<file path="config.mk">
export PLATFORM = asap7
export DESIGN_NAME = simon_pkt_arbiter
export DESIGN_NICKNAME = d
export VERILOG_FILES = /design/src/rtl/simon_pkt_arbiter.sv
export SDC_FILE = /design/constraint.sdc
export NUM_CORES = 1
export LEC_CHECK = 0
export BUFFER_PORTS_ARGS = -buffer_cell BUFx2_ASAP7_75t_R
export CORE_AREA = 2 2 45 45.2
export CORNER = WC
export DETAILED_ROUTE_END_ITERATION = 8
export DIE_AREA = 0 0 47 47.2
export PLACE_DENSITY = 0.36
export SLEW_MARGIN = 10
export SYNTH_ARGS = -nofsm -noshare
export SYNTH_HDL_FRONTEND = slang
export SYNTH_SLANG_ARGS = --single-unit
</file>
<file path="constraint.sdc">
# times in ps, capacitances in fF
create_clock -name clk -period 1040 [get_ports clk]
set_clock_uncertainty 20 [all_clocks]
set_input_delay 52 -clock clk [delete_from_list [all_inputs] [get_ports clk]]
set_output_delay 52 -clock clk [all_outputs]
set_load 2 [all_outputs]
</file>
<file path="src/rtl/simon_pkt_arbiter.sv">
// Round-robin arbiter sharing one SIMON packet core between two requesters.
// Snapshots the granted packet, sequences load/encrypt/read, and aborts stalls via a watchdog.
module simon_pkt_arbiter #(
  parameter int PKT_BYTES = 34,
  parameter int TIMEOUT   = 1024
) (
  input  logic                            clk,
  input  logic                            R,
  input  logic [1:0]                      ch_newPKT,
  input  logic [1:0][PKT_BYTES*8-1:0]     ch_in,
  output logic [1:0]                      ch_loadPKT,
  output logic [1:0]                      ch_donePKT,
  output logic [1:0]                      ch_outValid,
  input  logic [1:0]                      ch_readPKT,
  output logic [PKT_BYTES*8-1:0]          ch_out,
  output logic                            core_newPKT,
  output logic [PKT_BYTES*8-1:0]          core_in,
  input  logic                            core_loadPKT,
  input  logic                            core_donePKT,
  input  logic                            core_outDone,
  output logic                            core_readPKT,
  input  logic [PKT_BYTES*8-1:0]          core_out,
  output logic                            owner,
  output logic                            busy,
  output logic                            timeout
);

  localparam int WDW = $clog2(TIMEOUT) + 1;

  typedef enum logic [1:0] {IDLE, LOAD, RUN, DRAIN} stateT;

  stateT                  stateReg, stateNext;
  logic                   ownerReg;
  logic                   lastReg;
  logic [WDW-1:0]         wdogReg;
  logic [PKT_BYTES*8-1:0] coreInReg;
  logic                   donePulseReg;
  logic                   timeoutReg;

  logic anyReq;
  logic grantCh;
  logic wdogExpire;
  logic ownerRead;

  assign anyReq    = |ch_newPKT;
  // On a tie the channel that did not win last time is served.
  assign grantCh   = (&ch_newPKT) ? ~lastReg : ch_newPKT[1];
  assign ownerRead = ch_readPKT[ownerReg];

  always_comb begin
    stateNext  = stateReg;
    wdogExpire = 1'b0;
    case (stateReg)
      IDLE: if (anyReq) stateNext = LOAD;
      LOAD: begin
        if (core_donePKT) begin
          stateNext = RUN;
        end else if (wdogReg == WDW'(TIMEOUT - 1)) begin
          wdogExpire = 1'b1;
          stateNext  = IDLE;
        end
      end
      RUN: begin
        if (core_outDone) begin
          stateNext = DRAIN;
        end else if (wdogReg == WDW'(TIMEOUT - 1)) begin
          wdogExpire = 1'b1;
          stateNext  = IDLE;
        end
      end
      DRAIN: if (ownerRead) stateNext = IDLE;
      default: stateNext = IDLE;
    endcase
  end

  always_ff @(posedge clk) begin
    if (R) begin
      stateReg     <= IDLE;
      ownerReg     <= 1'b0;
      lastReg      <= 1'b1;
      wdogReg      <= '0;
      coreInReg    <= '0;
      donePulseReg <= 1'b0;
      timeoutReg   <= 1'b0;
    end else begin
      stateReg     <= stateNext;
      donePulseReg <= (stateReg == LOAD) && core_donePKT;
      timeoutReg   <= wdogExpire;
      if (stateReg == IDLE && anyReq) begin
        ownerReg  <= grantCh;
        lastReg   <= grantCh;
        coreInReg <= ch_in[grantCh];
        wdogReg   <= '0;
      end else if (stateReg == LOAD && core_donePKT) begin
        wdogReg <= '0;
      end else if (stateReg == LOAD || stateReg == RUN) begin
        wdogReg <= wdogReg + WDW'(1);
      end
    end
  end

  assign busy         = (stateReg != IDLE);
  assign core_newPKT  = (stateReg == LOAD);
  assign core_readPKT = (stateReg == DRAIN) && ownerRead;
  assign core_in      = coreInReg;
  assign ch_out       = core_out;
  assign owner        = ownerReg;
  assign timeout      = timeoutReg;

  // Per-channel strobes are only ever routed to the current owner.
  for (genvar gi = 0; gi < 2; gi++) begin : gChan
    logic isOwner;
    assign isOwner         = (ownerReg == 1'(gi));
    assign ch_loadPKT[gi]  = busy && isOwner && core_loadPKT;
    assign ch_donePKT[gi]  = donePulseReg && isOwner;
    assign ch_outValid[gi] = (stateReg == DRAIN) && isOwner;
  end

endmodule

</file>
==> reports/results.md, run 1 <==
| Item | This run | Unit |
|---|---|---|
| Source of the worst register-to-register timing path | lastReg | - |
| Clock Tree Root | BUFx16f | - |
| Effective utilization at floorplan | 12.5 | % |
| Worst-path fanout max | 69 | - |
| Commonest cells after routing, fill and taps aside | BUFx2 (1423), DFFHQNx1 (288), INVx1 (282), OA211x2 (276), AO21x1 (273) | - |
| Number of clock sinks | 289 | - |
| Number of levels in the clock H-tree | 1 | - |
| Total standard cell area after synthesis | 230 | sq um |
| Seq cells post-synth | 289 | - |
| Ant. Diodes | 0 | - |
| Clock tree from TritonCTS | built | - |
| Power density normalized to cell area | 2820 | nW/um^2 |
| Half-perimeter wire length of the detailed placement result | 10400 | um |
| R2R Path End | core_in[92] | - |
| Most congested layer reported by global routing | M2 | - |
| Combinational cell fraction of total power | 30.6 | % |
| Tot Pwr | 0.000920 | W |
| Crit path kind | flip-flop to flip-flop | - |
| VDD IR max | 1.24 | mV |
| M3 Use GR | 10.8 | % |
| Slack of the worst reg-to-reg path | 375 | ps |
| Fmax | 1.50 | GHz |
| Share of layout cells above drive strength 1 | 62.8 | % |
| Number of nets in the layout | 3750 | - |
| Top Ports | 1380 | - |
| Leftover overflow at the end of global routing | 0 | - |
| Switching Fraction | 28.8 | % |
| Switching power summed over all nets | 0.000265 | W |
| Simple-gate portion of the synthesized area | 2.10 | % |
| Post-DR vias/cell | 7.07 | - |
| X dimension of the die | 47 | um |
| Number of nets with antenna violations after routing | 0 | - |
| Mapped Avg Cell Area | 0.120 | sq um |
| Worst Path Arrival | 751 | ps |
| Clock latency at the later pin of the worst-skew pair | 120 | ps |
| Crit share post-route | 63.9 | % |
| Number of remaining DRC errors | 0 | - |
| Share of synthesized flip-flops with an asynchronous set or reset | 0 | % |
| Slew at the pin closest to its max-slew limit | 298 | ps |
| Kind of end point of the critical path | flip-flop | - |
| Maximum capacitance violations | 0 | - |
| Share of power burned in the clock network | 33.7 | % |
| Depth of the most critical reg-to-reg path | 7 | - |
| Parity-gate share of the synthesized area counting xor and xnor cells | 0.279 | % |
| Grt M4 use | 5.03 | % |
| Maximum number of pins on one net before global-route repair | 88 | - |
| Required time worst endpoint | 1127 | ps |
| Row cnt | 159 | - |
| Hold crit path type | input pin to flip-flop | - |
| First-pass iteration count of the detailed router | 4 | - |
| Final Max Tran Viols | 0 | - |
| Post-layout min period | 665 | ps |
| Capturing element of the worst setup path | core_in[92] | - |
| Most common cell after layout, fill and taps aside | BUFx2 | - |
| Area of the placeable core | 1840 | sq um |
| Global-route wire length before repair | 17100 | um |
| Fin Setup TNS | 0 | ps |
| Final setup violation count | 0 | - |
| Static Leak | 4050 | nW |
| RSZ-0062 raised after global routing | no | - |
| Gr usage total | 6.67 | % |
| Die area | 2220 | sq um |
| M2 demand-to-capacity share in global routing | 13.0 | % |
| Via count of the routed design | 23600 | - |
| Post-detailed-routing wire length | 13200 | um |
| Number of inserted filler cells in the final layout | 7865 | - |
| Number of distinct library cell variants in the gate-level netlist after synthesis | 29 | - |
| Main synth FF type | DFFHQNx1 | - |
| Adder-Cell Fraction of Synth Area | 0 | % |
| Fin. Hold Viols | 0 | - |
| Maximum count of clock buffers along a single path | 3 | - |
| Wirelength per Cell | 3.97 | um |
| Worst max-slew margin expressed relative to the limit | 6.98 | % |
| Main combinational cell family by area after synthesis | compound AO/OA/AOI/OAI gates | - |
| Final weighted congestion in routability-driven placement | 0.562 | - |
| DRC violation total after the first TritonRoute iteration | 503 | - |
| Critical Path Start Type | flip-flop | - |
| Count of buffers inserted at the top-level ports | 835 | - |
| Die extent in y | 47.2 | um |
| Post-CTS Resized | 0 | - |
| Count of synthesis-stage warnings from yosys | 1 | - |
| Post-synthesis cell count | 1918 | - |
| Sequential fraction of design power | 35.7 | % |
| Post-synthesis net count | 2743 | - |
| Part of the Yosys area used for sequential elements | 36.6 | % |
| TritonCTS buffer count | 23 | - |
| Layout-stage area growth over the synthesis result | 42.1 | % |
| Pint | 0.000651 | W |
| CTS clock-pin slew for the worst setup and hold paths | 20 | ps |
| Result of the run | complete, no violations | - |
| Via count of the first global-routing pass | 21000 | - |
| Launching instance or port of the critical path | lastReg | - |
| Post-synthesis compound-gate area fraction | 40.9 | % |
==> power by group through the flow <==
stage / sequential (W) / clock, W / combinational (W)
after floorplan: 0.000334 / 0 / 0.000179
after global placement: 0.000336 / 0 / 0.000258
after detailed placement: 0.000336 / 0 / 0.000256
after CTS: 0.000328 / 0.000318 / 0.000287
after global routing: 0.000329 / 0.000329 / 0.000300
final: 0.000328 / 0.000310 / 0.000282
==> synth_stat cells, drive strengths merged, types with 2 or more instances <==
cell type / n / area (sq um)
NAND2: 6 / 0.525
AO21: 273 / 23.9
OR5: 2 / 0.248
DFFHQN: 289 / 84.3
OAI21: 5 / 0.583
XOR2: 3 / 0.481
AND3: 12 / 1.05
OA21: 2 / 0.204
AO22: 272 / 36.7
NOR2: 4 / 0.350
INV: 283 / 12.4
NOR3: 2 / 0.321
OA211: 276 / 32.2
OR4: 6 / 0.642
BUF: 460 / 33.9
OR3: 9 / 0.787
AND2: 8 / 0.700
==> worst max-delay path: stages (launching register included) <==
cell	delay, ps
DFFHQNx3	152
BUFx5	81
BUFx16f	61
BUFx6f	62
OA211x2	80
AO21x1	35
BUFx2	28
AO22x1	37
==> registers in the layout, indices dropped and copies added (netlist names) <==
name,count
stateReg,2
donePulseReg,1
owner,1
lastReg,1
timeout,1
wdogReg,11
core_in,272
==> cells by family after synthesis <==
logic type,count (synthesis)
compound gates,831
xor+xnor,4
buf+inv,743
flops,289
simple gates,51
==> through the flow <==
| step | util [%] | setup WS (ps) | instances | area, sq um | hold slack [ps] |
|---|---|---|---|---|---|
| 2_1_floorplan | - | 625 | 1918 | 230 | 25.0 |
| 3_3_place_gp | 14.8 | 451 | 2733 | 273 | 77.0 |
| 3_5_place_dp | 14.8 | 440 | 2733 | 273 | 77.3 |
| 4_1_cts | 17.7 | 427 | 3328 | 326 | -26.6 |
| 5_1_grt | 17.7 | 368 | 3338 | 327 | 0.492 |
| 6_report | 17.7 | 375 | 3338 | 327 | 11.0 |
==> per-layer routing <==
metal,routed length [um],share of wire [%]
M3,4870,37
M4,2040,15
M5,1160,8.7
M2,4650,35
M6,418,3.2
M7,110,0.83
==> worst min-delay path by stage <==
stage / from / end / depth (start not counted)
after floorplan: R / timeout / 1
after global placement: wdogReg[3] / wdogReg[3] / 2
after detailed placement: core_in[10] / core_in[10] / 2
after CTS: ch_in[212] / core_in[212] / 3
after global routing: ch_in[456] / core_in[184] / 4
final: ch_in[208] / core_in[208] / 4
==> final cells by class <==
class / instances / area [sq um] / area share (%)
clock buffer: 34 / 11.7 / 3.57
timing repair buffer: 1442 / 107 / 32.6
tap: 398 / 11.6 / 3.55
clock inverter: 6 / 0.758 / 0.232
sequential: 289 / 84.3 / 25.8
inverter: 283 / 12.4 / 3.80
multi-input combinational: 886 / 99.5 / 30.4
==> timing repair <==
item | 4_1_cts | 5_1_grt
hold buffers | 555 | 8
hold endpoints to repair | 282 | 9
setup buffers | 0 | 0
(Power assumes the default switching activity.)
==> run 2: changes to the inputs <==
CORE_AREA = 2 2 45.2 45.4   (was 2 2 45 45.2)
DIE_AREA = 0 0 47.2 47.4   (was 0 0 47 47.2)
clock period = 694 ps   (was 1040 ps; I/O delays follow)
==> run 2 against run 1 <==
  * Design area is 5.8% higher
  * Worst hold slack worse by 5.3 ps
  * Non-clock buffer count is 263 higher
  * Wire length is 3.5% higher
==> reports/results.md, run 2 (same netlist as run 1, synthesis figures left out) <==
| Item | This run | Unit |
|---|---|---|
| Result of the run | complete, no violations | - |
| Finished Layout Cells | 3604 | - |
| Via count of the routed design | 24700 | - |
| Area of the placeable core | 1860 | sq um |
| Required time worst endpoint | 785 | ps |
| Via count of the first global-routing pass | 21000 | - |
| RSZ-0062 raised after global routing | no | - |
| Area of all sequential standard cells | 84.3 | sq um |
| X dimension of the die | 47.2 | um |
| Static Leak | 4330 | nW |
| Maximum count of clock buffers along a single path | 3 | - |
| Clock latency at the later pin of the worst-skew pair | 117 | ps |
| Number of inserted filler cells in the final layout | 8156 | - |
| Most common cell after layout, fill and taps aside | BUFx2 | - |
| Effective utilization at floorplan | 12.3 | % |
| Postcts setup bufs | 0 | - |
| Crit path kind | flip-flop to flip-flop | - |
| Combinational cell fraction of total power | 33.0 | % |
| Worst-path fanout max | 59 | - |
| Post-layout min period | 546 | ps |
| First-pass iteration count of the detailed router | 5 | - |
| Final Max Tran Viols | 0 | - |
| Number of remaining DRC errors | 0 | - |
| Fmax | 1.83 | GHz |
| Clock Tree Root | BUFx16f | - |
| Switching power summed over all nets | 0.000404 | W |
| Number of nets with antenna violations after routing | 0 | - |
| Crit share post-route | 78.7 | % |
| Hold crit path type | input pin to flip-flop | - |
| Final weighted congestion in routability-driven placement | 0.571 | - |
| Number of nets in the layout | 4012 | - |
| Global-route wire length before repair | 17600 | um |
| Share of power burned in the clock network | 32.3 | % |
| Commonest cells after routing, fill and taps aside | BUFx2 (1686), DFFHQNx1 (288), INVx1 (282), OA211x2 (276), AO21x1 (273) | - |
| Row cnt | 160 | - |
| Slew at the pin closest to its max-slew limit | 276 | ps |
| Final setup violation count | 0 | - |
| Tot Pwr | 0.00141 | W |
| DRC violation total after the first TritonRoute iteration | 568 | - |
| Kind of end point of the critical path | flip-flop | - |
| Gr usage total | 6.85 | % |
| Post-DR vias/cell | 6.86 | - |
| Number of clock sinks | 289 | - |
| Post-detailed-routing wire length | 13700 | um |
| WL M3 | 5250 | um |
| Top Ports | 1380 | - |
| Layout-stage area growth over the synthesis result | 50.3 | % |
| Fin. Hold Viols | 0 | - |
| Maximum capacitance violations | 0 | - |
| Clock tree from TritonCTS | built | - |
| Die extent in y | 47.4 | um |
| Worst Path Arrival | 637 | ps |
| Placed cells | 2747 | - |
| Worst max-slew margin expressed relative to the limit | 13.7 | % |
| Ant. Diodes | 0 | - |
| Leftover overflow at the end of global routing | 0 | - |
| Critical Path Start Type | flip-flop | - |
| Wirelength per Cell | 3.80 | um |
| TritonCTS buffer count | 22 | - |
| Share of layout cells above drive strength 1 | 65.8 | % |
| Die area | 2240 | sq um |
| Count of buffers inserted at the top-level ports | 835 | - |
| CTS clock-pin slew for the worst setup and hold paths | 20 | ps |
| Switching Fraction | 28.7 | % |
| Max FFs per register | 272 | - |
| Length of routed wiring on M2 | 4680 | um |
| M4 routed WL | 2120 | um |
| Power density normalized to cell area | 4070 | nW/um^2 |
| Number of levels in the clock H-tree | 1 | - |
| Pint | 0.000999 | W |
| Sequential fraction of design power | 34.8 | % |
| Multi-input gate area in the final layout | 99.5 | sq um |
| Half-perimeter wire length of the detailed placement result | 10800 | um |
| VDD IR max | 1.82 | mV |
| Maximum number of pins on one net before global-route repair | 85 | - |
| Fin Setup TNS | 0 | ps |
[run 2: changes by cell type in the layout (fill, tap and decap cells not counted), sizes merged]
cell  before   now
BUF     1476  1742
INV      288   285
[run 2: path summary, 6_finish.rpt]
| check | startpoint | end | slack (ps) | depth (start not counted) |
|---|---|---|---|---|
| setup reg to reg | lastReg | core_in[160] | 148 | 7 |
| setup / recovery | lastReg | core_in[160] | 148 | 7 |
| hold reg to reg | wdogReg[3] | wdogReg[3] | 77 | 2 |
| hold / removal | ch_newPKT[0] | owner | 6 | 4 |
[run 2: final cells by class]
| cell class | count | area share [%] |
|---|---|---|
| sequential | 289 | 24.4 |
| inverter | 283 | 3.59 |
| timing repair buffer | 1705 | 36.4 |
| tap | 401 | 3.38 |
| clock inverter | 3 | 0.143 |
| multi-input combinational | 886 | 28.8 |
| clock buffer | 37 | 3.36 |
[run 2: metrics by stage]
stage / utilization, % / area [sq um] / worst slack [ps] / hold WS (ps)
floorplan: - / 230 / 279 / 7.70
global placement: 14.7 / 274 / 172 / 49.4
detailed placement: 14.7 / 274 / 173 / 49.4
CTS: 17.5 / 327 / 161 / -55.3
global route: 18.5 / 346 / 128 / 0.192
finish: 18.5 / 346 / 148 / 5.70
[run 2: power groups by stage]
stage | Sequential [W] | Clock, W | Combinational [W]
2_1_floorplan | 0.000500 | 0 | 0.000267
3_3_place_gp | 0.000501 | 0 | 0.000393
3_5_place_dp | 0.000501 | 0 | 0.000392
4_1_cts | 0.000489 | 0.000466 | 0.000452
5_1_grt | 0.000491 | 0.000479 | 0.000495
6_report | 0.000489 | 0.000454 | 0.000464
[run 2: routing by layer]
metal	vias up	global-route usage [%]	part of all wire (%)
M1	8989	-	-
M2	12700	12.8	34
M3	1799	11.3	38
M4	877	5.44	15
M5	280	3.29	8.6
M6	50	2.14	3.0
M7	-	0.274	0.50
[run 2: worst max-delay path, stage by stage, from the launching register on]
cell and delay (ps):
DFFHQNx3 111, BUFx6f 54, BUFx3 84, OA211x2 84
AO21x1 36, BUFx2 29, AO22x2 37, BUFx2 31
[run 2: timing repair]
| action | CTS | global route |
|---|---|---|
| hold buffers | 559 | 258 |
| endpoints found under the hold margin | 288 | 104 |
| gates resized for setup | 0 | 0 |
==> run 3: changes to the inputs <==
ABC_AREA = 1   (was unset)
CORE_AREA = 2 2 45.5 45.7   (was 2 2 45.2 45.4)
DIE_AREA = 0 0 47.5 47.7   (was 0 0 47.2 47.4)
PLACE_DENSITY = 0.39   (was 0.36)
clock period = 470 ps   (was 694 ps; I/O delays follow)
==> run 3 against run 2 <==
  * The flow now finishes with violations (hold timing)
  * First-iteration DRC count decreased by 50%
  * Non-clock buffer count up 728
  * Synthesized area is 15% higher
  * Highest routed layer unchanged
  * Flip-flop and latch count did not move
  * Global-route usage down 0.68 points
  * Setup slack worse by 140 ps
==> reports/results.md, run 3 <==
| Item | This run | Unit |
|---|---|---|
| Cells along the critical path | NAND2x2, AOI21x1, BUFx6f, BUFx3, OAI21x1, BUFx2, AO21x1, AOI21x1 | - |
| Number of levels in the clock H-tree | 1 | - |
| Placed cells | 3361 | - |
| Crit path kind | flip-flop to flip-flop | - |
| Final design instance area without fill | 434 | sq um |
| Total standard cell area after synthesis | 266 | sq um |
| Global-route wire length before repair | 16500 | um |
| Biggest area consumer among synthesized cells | DFFHQNx1 | - |
| Sink of the worst hold path | core_in[93] | - |
| CTS clock-pin slew for the worst setup and hold paths | 24 | ps |
| Maximum capacitance violations | 0 | - |
| Effective utilization at floorplan | 14.1 | % |
| Layout-stage area growth over the synthesis result | 63.4 | % |
| R2R Path End | core_in[261] | - |
| Start point of the worst min-delay path | ch_in[93] | - |
| Post-DR vias/cell | 5.86 | - |
| Number of nets in the layout | 5307 | - |
| Main synth FF type | DFFHQNx1 | - |
| Fin. Hold Viols | 99 | - |
| Maximum number of pins on one net before global-route repair | 47 | - |
| Number of remaining DRC errors | 0 | - |
| Slew at the pin closest to its max-slew limit | 204 | ps |
| RSZ-0062 raised after global routing | yes | - |
| Cell seen most often among critical-path stages | AOI21x1 | - |
| Post-synthesis net count | 3275 | - |
| Required time worst endpoint | 541 | ps |
| Fmax | 2.15 | GHz |
| Seq cells post-synth | 289 | - |
| Half-perimeter wire length of the detailed placement result | 10000 | um |
| Finished Layout Cells | 4902 | - |
| Final weighted congestion in routability-driven placement | 0.567 | - |
| Post-layout min period | 465 | ps |
| Ant. Diodes | 0 | - |
| Via count of the first global-routing pass | 23400 | - |
| Count of synthesis-stage warnings from yosys | 1 | - |
| Top cells by count, synth | INVx1 (563), BUFx2 (362), NAND2x1 (291), DFFHQNx1 (289), AOI21x1 (279) | - |
| Commonest cells after routing, fill and taps aside | BUFx2 (2361), INVx1 (562), NAND2x1 (291), DFFHQNx1 (289), AOI21x1 (279) | - |
| Hold path depth | 6 | - |
| Worst hold slack after final layout | -9.79 | ps |
| Kind of end point of the critical path | flip-flop | - |
| Finished Core Util | 23.0 | % |
| Result of the run | finished, violations left | - |
| Worst max-slew margin expressed relative to the limit | 36.4 | % |
| VDD IR max | 3.74 | mV |
| X dimension of the die | 47.5 | um |
| Row cnt | 161 | - |
| Area of the placeable core | 1890 | sq um |
| Top Ports | 1380 | - |
| Max FFs per register | 272 | - |
| Top post-synthesis cells by area | DFFHQNx1 (32%), AOI21x1 (12%), OAI21x1 (12%) | - |
| Slowest cell delay on critical path | 92 | ps |
| Highest-delay cell along the critical path | DFFHQNx1 | - |
| Final setup violation count | 0 | - |
| Final Max Tran Viols | 0 | - |
| Hold crit path type | input pin to flip-flop | - |
| Crit share post-route | 98.8 | % |
| Critical Path Start Type | flip-flop | - |
| Leftover overflow at the end of global routing | 0 | - |
| First-pass iteration count of the detailed router | 4 | - |
| Count of buffers inserted at the top-level ports | 835 | - |
| Die area | 2270 | sq um |
| Number of distinct library cell variants in the gate-level netlist after synthesis | 24 | - |
| Source of the worst register-to-register timing path | stateReg[0] | - |
| Most numerous cell in the Yosys netlist | INVx1 | - |
| Post-detailed-routing wire length | 12700 | um |
| Part of the Yosys area used for sequential elements | 31.7 | % |
| Die extent in y | 47.7 | um |
| Static Leak | 5150 | nW |
| Post-synthesis cell count | 2450 | - |
| Maximum count of clock buffers along a single path | 3 | - |
| Clock Tree Root | BUFx16f | - |
| Most common cell after layout, fill and taps aside | BUFx2 | - |
| Number of nets with antenna violations after routing | 0 | - |
| DRC violation total after the first TritonRoute iteration | 283 | - |
| Mapped Avg Cell Area | 0.108 | sq um |
| Launching instance or port of the critical path | stateReg[0] | - |
| Fraction of synthesized cell area taken by the top area cell type | 31.7 | % |
| Placed cell area | 311 | sq um |
| Number of clock sinks | 289 | - |
| Sum of buffers and inverters on the critical path | 3 | - |
| Family of cells with the greatest summed delay on the critical path | buffers and inverters | - |
| Postcts setup bufs | 0 | - |
| Clock latency at the later pin of the worst-skew pair | 124 | ps |
| Via count of the routed design | 28800 | - |
| Worst Path Arrival | 535 | ps |
| Failing checks | hold timing | - |
| Share of synthesized flip-flops with an asynchronous set or reset | 0 | % |
| TritonCTS buffer count | 23 | - |
| Wirelength per Cell | 2.60 | um |
| Depth of the most critical reg-to-reg path | 8 | - |
| Slack of the worst reg-to-reg path | 5 | ps |
| Power density normalized to cell area | 5290 | nW/um^2 |
| Share of layout cells above drive strength 1 | 55.3 | % |
| Worst-path fanout max | 16 | - |
| Fin Setup TNS | 0 | ps |
| Clock tree from TritonCTS | built | - |
| Gr usage total | 6.16 | % |
-- run 3: layout make-up --
type | count | area (sq um)
timing repair buffer | 2433 | 181
clock buffer | 36 | 11.7
inverter | 564 | 24.8
clock inverter | 6 | 1.04
multi-input combinational | 1171 | 119
tap | 403 | 11.8
sequential | 289 | 84.3
fill | 8432 | 1450
-- run 3: worst max path at each step --
| stage | to | slack [ps] | cells past startpoint |
|---|---|---|---|
| after floorplan | core_in[252] | 65 | 8 |
| after global placement | core_in[21] | 34 | 7 |
| after detailed placement | core_in[242] | 33 | 7 |
| after CTS | core_readPKT | 0.2 | 4 |
| after global routing | core_in[96] | -18 | 8 |
| final | core_in[261] | 5 | 8 |
-- run 3: cell families (layout without fill, tap and decap cells) --
kind of cell / after synthesis / in the layout / synth area share [%]
simple gates: 337 / 337 / 11.2
xor+xnor: 1 / 1 / 0.0604
flops: 289 / 289 / 31.7
buf+inv: 990 / 3039 / 23.4
compound gates: 833 / 833 / 33.6
-- run 3: what timing repair did --
action	in CTS	in global routing
setup endpoints to repair	0	30
hold buffers	681	818
hold endpoints to repair	278	278
resized for setup	0	17
-- run 3: worst register-to-register path: cells and delay by family, from the launching register on --
family / cells / stage delay [ps]
AOI/OAI and AO/OA: 4 / 118
buffers and inverters: 3 / 188
DFF: 1 / 92
and+or+nand+nor: 1 / 21
-- run 3: routing by layer --
metal	routed length, um	vias up	GRT usage [%]
M2	4360	14500	11.5
M4	1980	936	5.32
M5	1190	276	3.49
M3	4900	1747	9.71
M6	302	30	1.60
M7	3	-	0
M1	-	11300	-
-- run 3: metrics by stage --
stage	power [W]	worst slack (ps)	hold slack, ps
2_1_floorplan	0.00128	64.9	7.41
3_3_place_gp	0.00143	33.5	27.0
3_5_place_dp	0.00143	32.6	27.0
4_1_cts	0.00222	0.192	-95.0
5_1_grt	0.00239	-17.6	-16.3
6_report	0.00230	5.41	-9.79
-- run 3: power breakdown --
| part | leakage [nW] | internal (W) | total (W) | switching, W |
|---|---|---|---|---|
| Combinational | 4090 | 0.000435 | 0.000911 | 0.000471 |
| Sequential | 795 | 0.000677 | 0.000695 | 0.0000174 |
| Clock | 268 | 0.000439 | 0.000691 | 0.000252 |
